File: config.mk
export PLATFORM = ihp-sg13g2
export DESIGN_NAME = mux_nx1_pipe
export DESIGN_NICKNAME = d
export VERILOG_FILES = /design/src/rtl/mux_nx1_pipe.sv
export SDC_FILE = /design/constraint.sdc
export NUM_CORES = 1
export LEC_CHECK = 0
export BUFFER_PORTS_ARGS = -buffer_cell sg13g2_buf_2
export CAP_MARGIN = 20
export CORE_UTILIZATION = 46
export CTS_BUF_LIST = sg13g2_buf_16
export CTS_CLUSTER_SIZE = 5
export DETAILED_ROUTE_END_ITERATION = 7
export PLACE_DENSITY = 0.8
export SYNTH_ARGS = -nofsm -noshare
export SYNTH_HDL_FRONTEND = slang
export SYNTH_SLANG_ARGS = --single-unit
File: constraint.sdc
create_clock -name clk -period 0.95 [get_ports clk]
set_clock_uncertainty 0.1 [all_clocks]
set_input_delay 0.095 -clock clk [delete_from_list [all_inputs] [get_ports clk]]
set_output_delay 0.095 -clock clk [all_outputs]
set_load 0.05 [all_outputs]
File: src/rtl/mux_nx1_pipe.sv
// N-input, W-bit select mux with a registered output and a 2-entry skid buffer (valid/ready on both sides).
// Optional macro MUX_SEL_ERR_EN adds out_err (per item) and err_seen (sticky) for selects >= N.
module mux_nx1_pipe #(
  parameter  int W  = 32,
  parameter  int N  = 4,
  localparam int SW = $clog2(N)
) (
  input  logic            clk,
  input  logic            reset,
  input  logic            in_valid,
  output logic            in_ready,
  input  logic [SW-1:0]   sel,
  input  logic [N*W-1:0]  in_data,
  output logic            out_valid,
  input  logic            out_ready,
  output logic [W-1:0]    out_data,
  output logic [SW-1:0]   out_sel
`ifdef MUX_SEL_ERR_EN
  ,
  output logic            out_err,
  output logic            err_seen
`endif
);

  typedef enum logic [1:0] {EMPTY, ONE, TWO} state_e;

  state_e          state_q, state_d;
  logic [W-1:0]    main_data_q, main_data_d;
  logic [SW-1:0]   main_sel_q, main_sel_d;
  logic [W-1:0]    skid_data_q, skid_data_d;
  logic [SW-1:0]   skid_sel_q, skid_sel_d;
  logic            accept, pop;
  logic            ld_main_in, ld_main_skid, ld_skid;
  logic [W-1:0]    mux_data;

  // Selects with no matching input fall through to zero, never X.
  function automatic logic [W-1:0] mux_sel(input logic [N*W-1:0] d, input logic [SW-1:0] s);
    logic [W-1:0] r;
    r = '0;
    for (int k = 0; k < N; k++)
      if (s == SW'(k)) r = d[k*W +: W];
    return r;
  endfunction

  assign in_ready  = (state_q != TWO) & ~reset;
  assign out_valid = (state_q != EMPTY);
  assign out_data  = main_data_q;
  assign out_sel   = main_sel_q;
  assign accept    = in_valid & in_ready;
  assign pop       = out_valid & out_ready;
  assign mux_data  = mux_sel(in_data, sel);

  always_comb begin
    state_d      = state_q;
    ld_main_in   = 1'b0;
    ld_main_skid = 1'b0;
    ld_skid      = 1'b0;
    case (state_q)
      EMPTY: begin
        if (accept) begin
          ld_main_in = 1'b1;
          state_d    = ONE;
        end
      end
      ONE: begin
        if (accept && pop) begin
          ld_main_in = 1'b1;
        end else if (accept) begin
          ld_skid = 1'b1;
          state_d = TWO;
        end else if (pop) begin
          state_d = EMPTY;
        end
      end
      TWO: begin
        if (pop) begin
          ld_main_skid = 1'b1;
          state_d      = ONE;
        end
      end
      default: state_d = EMPTY;
    endcase
  end

  always_comb begin
    main_data_d = main_data_q;
    main_sel_d  = main_sel_q;
    skid_data_d = skid_data_q;
    skid_sel_d  = skid_sel_q;
    if (ld_main_in) begin
      main_data_d = mux_data;
      main_sel_d  = sel;
    end else if (ld_main_skid) begin
      main_data_d = skid_data_q;
      main_sel_d  = skid_sel_q;
    end
    if (ld_skid) begin
      skid_data_d = mux_data;
      skid_sel_d  = sel;
    end
  end

  // Output stage: cleared on reset so a discarded item never shows up on out_data.
  always_ff @(posedge clk) begin
    if (reset) begin
      state_q     <= EMPTY;
      main_data_q <= '0;
      main_sel_q  <= '0;
    end else begin
      state_q     <= state_d;
      main_data_q <= main_data_d;
      main_sel_q  <= main_sel_d;
    end
  end

  // Skid contents are only meaningful in TWO, so they need no reset.
  always_ff @(posedge clk) begin
    skid_data_q <= skid_data_d;
    skid_sel_q  <= skid_sel_d;
  end

`ifdef MUX_SEL_ERR_EN
  logic mux_oob;
  logic main_err_q, main_err_d;
  logic skid_err_q, skid_err_d;
  logic err_seen_q, err_seen_d;

  function automatic logic sel_oob(input logic [SW-1:0] s);
    logic r;
    r = 1'b1;
    for (int k = 0; k < N; k++)
      if (s == SW'(k)) r = 1'b0;
    return r;
  endfunction

  assign mux_oob  = sel_oob(sel);
  assign out_err  = main_err_q;
  assign err_seen = err_seen_q;

  always_comb begin
    main_err_d = main_err_q;
    skid_err_d = skid_err_q;
    err_seen_d = err_seen_q | (accept & mux_oob);
    if (ld_main_in)        main_err_d = mux_oob;
    else if (ld_main_skid) main_err_d = skid_err_q;
    if (ld_skid)           skid_err_d = mux_oob;
  end

  always_ff @(posedge clk) begin
    if (reset) begin
      main_err_q <= 1'b0;
      skid_err_q <= 1'b0;
      err_seen_q <= 1'b0;
    end else begin
      main_err_q <= main_err_d;
      skid_err_q <= skid_err_d;
      err_seen_q <= err_seen_d;
    end
  end
`endif

endmodule

==> run_results.csv, run 1 <==
group,metric,value,unit
global_route,track_usage,9.19,%
place,gp_congestion,0.605,
drt,highest_layer,"Metal4",
power_and_ir_drop,ir_worst_vdd,9.61,mV
floorplanning,die_h,161,µm
final_layout,diodes,0,
sta,worst_pin_slew,0.170,ns
final_layout,syn_to_final_growth,51.8,%
yosys,ys_warn_count,1,
sta,fin_crit,1.12,ns
final_layout,fin_cells,603,
global_route,grt_first_pass_wirelength,26400,µm
sta,slew_viol_final,0,
floorplanning,ioPinCount,170,
drt,wl_metal4,286,µm
floorplanning,start_util,48.0,%
power_and_ir_drop,pwr-share-seq,49.1,%
power_and_ir_drop,p_leak,378,nW
final_layout,stdcell_area,11000,µm²
floorplanning,core,15200,µm²
sta,fmax,891,MHz
drt,dr.pass1.iters,4,
worst_setup_path,rr_worst_depth,7,
sta,timing.setup.tns,-7.68,ns
final_layout,drive_gt1_share,42.3,%
worst_setup_path,cp-startpoint,"state_q[0]$_SDFFE_PP0P_",
floorplanning,taps,0,
job,max_cap_viol_count,0,
worst_setup_path,crit_path_end_kind,"flip-flop",
worst_setup_path,reg2reg_from,"state_q[0]$_SDFFE_PP0P_",
clock_tree,ctsRootBufferMaster,"buf_16",
power_and_ir_drop,p_comb_share,14.9,%
sta,slew_headroom,93.2,%
worst_setup_path,rrSetupSlack,-0.17,ns
power_and_ir_drop,p_clk_share,36.0,%
power_and_ir_drop,swShare,18.9,%
yosys,ys_types,24,
drt,dr_wl_metal3,7600,µm
worst_setup_path,cp-start-kind,"flip-flop",
worst_setup_path,cp_slowest_stage_delay,0.20,ns
clock_tree,clk_path_buf_depth,2,
floorplanning,dieArea,25800,µm²
drt,wl_per_cell,29.8,µm
clock_tree,cts_buffers,17,
power_and_ir_drop,switching_power,0.00192,W
drt,via_per_inst,5.45,
sta,rsz0062_at_grt,"true",
clock_tree,cts_tree,"done",
drt,dr_total_vias,3284,
place,dpl-instance-area,9560,µm²
yosys,synthTopCellsByArea,"dfrbpq_1, mux4_1, mux2_1, a22oi_1, buf_16",
final_layout,fillers,597,
worst_setup_path,crit_path_top_delay_cell,"dfrbpq_2",
yosys,synth_top_area_share,47.1,%
final_layout,nets,729,
drt,drc,0,
place,io_buffers,169,
yosys,synth-seq-area-share,47.1,%
worst_hold_path,holdPathEnd,"state_q[1]$_SDFFE_PP0P_",
clock_tree,clk_transition_reported_paths,0.02,ns
global_route,grt_pass1_vias,3577,
status,violations,"max-fanout violations, negative setup slack",
yosys,postSynthAreaPerCell,25.4,µm²
global_route,antenna_found_initial,0,
worst_hold_path,min_from,"out_ready",
global_route,grt_max_degree,17,
worst_setup_path,r2r_end,"out_data[19]$_SDFFE_PP0P_",
sta,setup_viol,70,
drt,drt_iter0_markers,206,
worst_setup_path,critical_path_class,"reg2reg",
worst_setup_path,crit_arrival,1.12,ns
place,hpwl,13700,µm
clock_tree,clock_sinks,70,
yosys,synth.cell_area,7280,µm²
worst_setup_path,path_max_fanout,5,
worst_setup_path,required,0.94,ns
floorplanning,fp.dieW,161,µm
worst_hold_path,min_path_cells,3,
yosys,synth-seq-cells,70,
clock_tree,clock_latency,0.21,ns
power_and_ir_drop,p_per_area,916,nW/µm²
yosys,syn_inst,287,
power_and_ir_drop,internal_power,0.00820,W
drt,wirelength,17900,µm
sta,period_share,118,%
drt,ant_nets,0,
sta,fanout_violations,1,
global_route,overflow,0,
worst_setup_path,cp_cell_sequence,"nand3b_1 > buf_4 > buf_16 > buf_1 > mux2_1 > a22oi_1 > inv_1",
place,dpl.cell_count,552,
clock_tree,cts-htree-levels,4,
worst_hold_path,hp-class,"in2reg",
sta,finalHoldViolations,0,
yosys,synth.largest_area_cell,"dfrbpq_1",
floorplanning,rows,32,
status,status,"finished, violations left",
drt,wl_metal2,10100,µm
sta,hold_ws,0.0375,ns
sta,setup_slack,-0.172,ns
power_and_ir_drop,p_total,0.0101,W
==> Yosys cell counts <==
cell	instances
buf_2	4
nor2_1	2
buf_8	8
dfrbpq_1	70
nand2b_1	2
nand3b_1	1
a21oi_2	1
nand3_1	1
nand2_1	1
o21ai_1	1
mux2_1	67
or2_1	2
nand2b_2	1
a22oi_1	32
nor3_1	3
nor2b_1	4
buf_4	9
a21oi_1	4
a221oi_1	1
buf_16	6
tiehi	1
mux4_1	32
nor3_2	1
inv_1	33
==> sequential cells by signal, indices dropped and copies added (netlist names) <==
| name | cells |
|---|---|
| out_data | 32 |
| skid_data_q | 32 |
| out_sel | 2 |
| skid_sel_q | 2 |
| state_q | 2 |
==> per-stage QoR <==
stage / worst slack (ns) / utilization [%]
after global placement: -0.105 / 63.1
after floorplan: -0.0607 / -
after CTS: -0.141 / 71.4
after global routing: -0.199 / 72.9
after detailed placement: -0.149 / 63.1
final: -0.172 / 72.9
==> worst max-delay path by stage <==
stage | to | slack (ns) | cells after the start
after floorplan | out_data[10]$_SDFFE_PP0P_ | -0.06 | 7
after global placement | out_data[5]$_SDFFE_PP0P_ | -0.10 | 6
final | out_data[19]$_SDFFE_PP0P_ | -0.17 | 7
after CTS | out_data[16]$_SDFFE_PP0P_ | -0.14 | 6
after detailed placement | skid_data_q[21]$_DFFE_PP_ | -0.15 | 6
after global routing | out_data[20]$_SDFFE_PP0P_ | -0.20 | 7
==> metal layers <==
metal / up-vias / track usage (%)
Metal1: 1712 / -
Metal2: 1508 / 23.8
Metal3: 64 / 14.1
Metal4: 0 / 0
Metal5: - / 0
==> power by group through the flow <==
stage / Combinational [W] / Clock, W / Sequential [W]
5_1_grt: 0.00161 / 0.00381 / 0.00501
3_5_place_dp: 0.00138 / 0 / 0.00498
3_3_place_gp: 0.00133 / 0 / 0.00495
2_1_floorplan: 0.000746 / 0 / 0.00508
4_1_cts: 0.00144 / 0.00368 / 0.00495
6_report: 0.00151 / 0.00365 / 0.00496
==> kinds of logic after synthesis <==
kind of cell	share of synthesized area, %
DFF	47.1
and+or+nand+nor	2.39
AOI/OAI and AO/OA	5.79
muxes	33.5
buffers and inverters	11.1
other	0.0998
==> cell usage in the layout, fill, tap and decap left out, types with 3 or more instances in the layout <==
master    count
buf_8        29
inv_1        43
buf_2       179
nor3_2        4
buf_1        23
buf_16       27
a21oi_2       3
mux2_1       67
mux4_1       32
a22oi_1      32
dfrbpq_1     68
buf_4         5
tiehi        70
==> timing repair <==
action                                  CTS  global route
endpoints found under the hold margin     2             0
setup buffers                            14             9
endpoints found under the setup margin   71            71
resized for setup                        27            23
pin swaps                                 6            10
hold buffers                              1             0
==> worst max-delay path, delay by kind of cell, from the launching register on <==
| kind | cells | cell delay [ns] |
|---|---|---|
| AND/OR/NAND/NOR | 1 | 0.15 |
| buffers and inverters | 4 | 0.32 |
| AO/OA/AOI/OAI | 1 | 0.10 |
| flip-flops | 1 | 0.20 |
| multiplexers | 1 | 0.14 |
==> final cells by class <==
cell class              count  area (µm²)  share of cell area [%]
clock buffers              17         771                    6.98
clock inverters            10        54.4                   0.493
inverters                  33         180                    1.63
multi-input cells         156        3080                    27.9
flip-flops and latches     70        3430                    31.1
tie cells                  70         508                    4.60
repair buffers            247        3020                    27.3
No activity file was read; power rests on OpenSTA's default activity.
==> inputs of run 2 (changes only) <==
--- a/config.mk
+++ b/config.mk
@@ -7,6 +7,7 @@
 export LEC_CHECK = 0
 export BUFFER_PORTS_ARGS = -buffer_cell sg13g2_buf_2
 export CAP_MARGIN = 20
+export CORE_ASPECT_RATIO = 0.5
 export CORE_UTILIZATION = 46
 export CTS_BUF_LIST = sg13g2_buf_16
 export CTS_CLUSTER_SIZE = 5
==> constraint.sdc (replaced) <==
create_clock -name clk -period 0.93 [get_ports clk]
set_clock_uncertainty 0.1 [all_clocks]
set_input_delay 0.093 -clock clk [delete_from_list [all_inputs] [get_ports clk]]
set_output_delay 0.093 -clock clk [all_outputs]
set_load 0.05 [all_outputs]
==> run 2 against run 1 <==
  * The run still ends with max-fanout violations, negative setup slack unresolved
  * Sequential share of layout area increased by 0.65 points
  * Via count decreased by 4.2%
  * Core utilization decreased by 2.8 points
  * Critical path depth unchanged
  * Setup slack improved by 0.0075 ns
  * Die area increased by 2.1%
  * Combinational power about the same
  * First-iteration DRC count decreased by 3.4%
  * Count of clock-buffer cells in the layout unchanged
  * Clock power increased by 2%
  * Sequential cell count unchanged
  * Final cell count decreased by 2.2%
==> run_results.csv, run 2 (synthesis gave the netlist of run 1 again) <==
group,metric,value,unit
power_and_ir_drop,p_per_area,951,nW/µm²
worst_setup_path,rr_worst_depth,7,
power_and_ir_drop,p_leak,403,nW
worst_hold_path,min_path_cells,4,
sta,setup_slack,-0.165,ns
place,gp_congestion,0.564,
sta,timing.setup.tns,-8.75,ns
clock_tree,ctsRootBufferMaster,"buf_16",
worst_hold_path,holdPathEnd,"state_q[0]$_SDFFE_PP0P_",
final_layout,drive_gt1_share,41.2,%
global_route,overflow,0,
final_layout,final_common_cell,"buf_2",
final_layout,diodes,0,
drt,dr_total_vias,3146,
sta,worst_pin_slew,0.141,ns
final_layout,stdcell_area,10800,µm²
clock_tree,clk_path_buf_depth,2,
final_layout,fillers,644,
sta,fmax,914,MHz
clock_tree,clock_sinks,70,
global_route,antenna_found_initial,0,
worst_setup_path,critical_path_class,"reg2reg",
status,status,"finished, violations left",
worst_setup_path,cp-start-kind,"flip-flop",
worst_hold_path,hp-class,"in2reg",
place,hpwl,13200,µm
sta,finalHoldViolations,0,
floorplanning,ioPinCount,170,
global_route,track_usage,8.54,%
clock_tree,clk_transition_reported_paths,0.02,ns
status,violations,"max-fanout violations, negative setup slack",
floorplanning,taps,0,
global_route,grt_pass1_vias,3368,
sta,setup_viol,70,
worst_setup_path,crit_arrival,1.09,ns
sta,rsz0062_at_grt,"true",
worst_setup_path,required,0.93,ns
floorplanning,rows,23,
drt,drc,0,
job,max_cap_viol_count,0,
sta,fanout_violations,1,
drt,wl_per_cell,29.0,µm
worst_setup_path,path_max_fanout,8,
final_layout,syn_to_final_growth,48.7,%
place,io_buffers,169,
floorplanning,die_h,124,µm
power_and_ir_drop,ir_worst_vdd,12.1,mV
final_layout,nets,716,
clock_tree,clock_latency,0.22,ns
worst_setup_path,r2r_end,"out_data[22]$_SDFFE_PP0P_",
floorplanning,start_util,47.1,%
drt,drt_iter0_markers,199,
floorplanning,fp.dieW,213,µm
global_route,grt_max_degree,17,
clock_tree,cts_buffers,17,
worst_setup_path,reg2reg_from,"state_q[1]$_SDFFE_PP0P_",
drt,wirelength,17100,µm
place,dpl-instance-area,9580,µm²
clock_tree,cts_tree,"done",
sta,slew_viol_final,0,
final_layout,final_cell_mix,"buf_2, tiehi, dfrbpq_1, mux2_1, inv_1",
worst_setup_path,rrSetupSlack,-0.16,ns
clock_tree,cts-htree-levels,4,
drt,dr.pass1.iters,4,
sta,hold_ws,0.0836,ns
global_route,grt_first_pass_wirelength,25200,µm
floorplanning,core,15400,µm²
drt,via_per_inst,5.33,
sta,slew_headroom,94.4,%
floorplanning,dieArea,26400,µm²
worst_hold_path,min_from,"in_valid",
drt,ant_nets,0,
worst_setup_path,crit_path_end_kind,"flip-flop",
sta,period_share,118,%
sta,fin_crit,1.09,ns
-- run 2: where the power goes --
part           switching (W)  internal, W
Combinational       0.000648     0.000847
Sequential          0.000205      0.00485
Clock                0.00108      0.00266
-- run 2: worst max-delay path by stage --
stage,from,endpoint,slack (ns)
final,state_q[1]$_SDFFE_PP0P_,out_data[22]$_SDFFE_PP0P_,-0.16
after detailed placement,state_q[1]$_SDFFE_PP0P_,out_data[17]$_SDFFE_PP0P_,-0.21
after CTS,state_q[1]$_SDFFE_PP0P_,out_data[6]$_SDFFE_PP0P_,-0.12
after global placement,state_q[1]$_SDFFE_PP0P_,out_data[29]$_SDFFE_PP0P_,-0.14
after floorplan,state_q[0]$_SDFFE_PP0P_,out_data[10]$_SDFFE_PP0P_,-0.08
after global routing,state_q[0]$_SDFFE_PP0P_,out_data[6]$_SDFFE_PP0P_,-0.26
-- run 2: stage by stage --
step	cells	setup WS (ns)	power (W)	util, %
2_1_floorplan	356	-0.0807	0.00595	-
3_3_place_gp	551	-0.139	0.00643	62.0
3_5_place_dp	551	-0.208	0.00648	62.0
4_1_cts	583	-0.121	0.0103	68.9
5_1_grt	590	-0.263	0.0106	70.1
6_report	590	-0.165	0.0103	70.1
-- run 2: routing by layer --
metal | up-vias | global-route usage [%] | wire, µm
Metal1 | 1681 | - | -
Metal2 | 1427 | 23.9 | 10600
Metal3 | 38 | 11.4 | 6230
Metal4 | 0 | 0.252 | 260
Metal5 | - | 0 | 0
-- run 2: critical path, stage by stage, from the launching register on --
cell,delay [ns]
dfrbpq_2,0.19
nand2b_2,0.13
nor3_2,0.13
buf_2,0.12
buf_8,0.09
buf_16,0.08
a22oi_1,0.09
inv_1,0.05
-- run 2: final cells by class --
cell class	count	area, µm²	area share [%]
Clock buffer	17	771	7.13
Tie cell	70	508	4.69
Multi-Input combinational cell	156	3070	28.3
Inverter	33	180	1.66
Timing Repair Buffer	234	2810	26.0
Clock inverter	10	54.4	0.503
Sequential cell	70	3430	31.7
-- run 2: what timing repair did --
action	CTS	global route
pin swaps	1	5
setup buffers	4	7
setup endpoints to repair	71	71
hold buffers	1	0
endpoints found under the hold margin	2	0
gates resized for setup	22	13
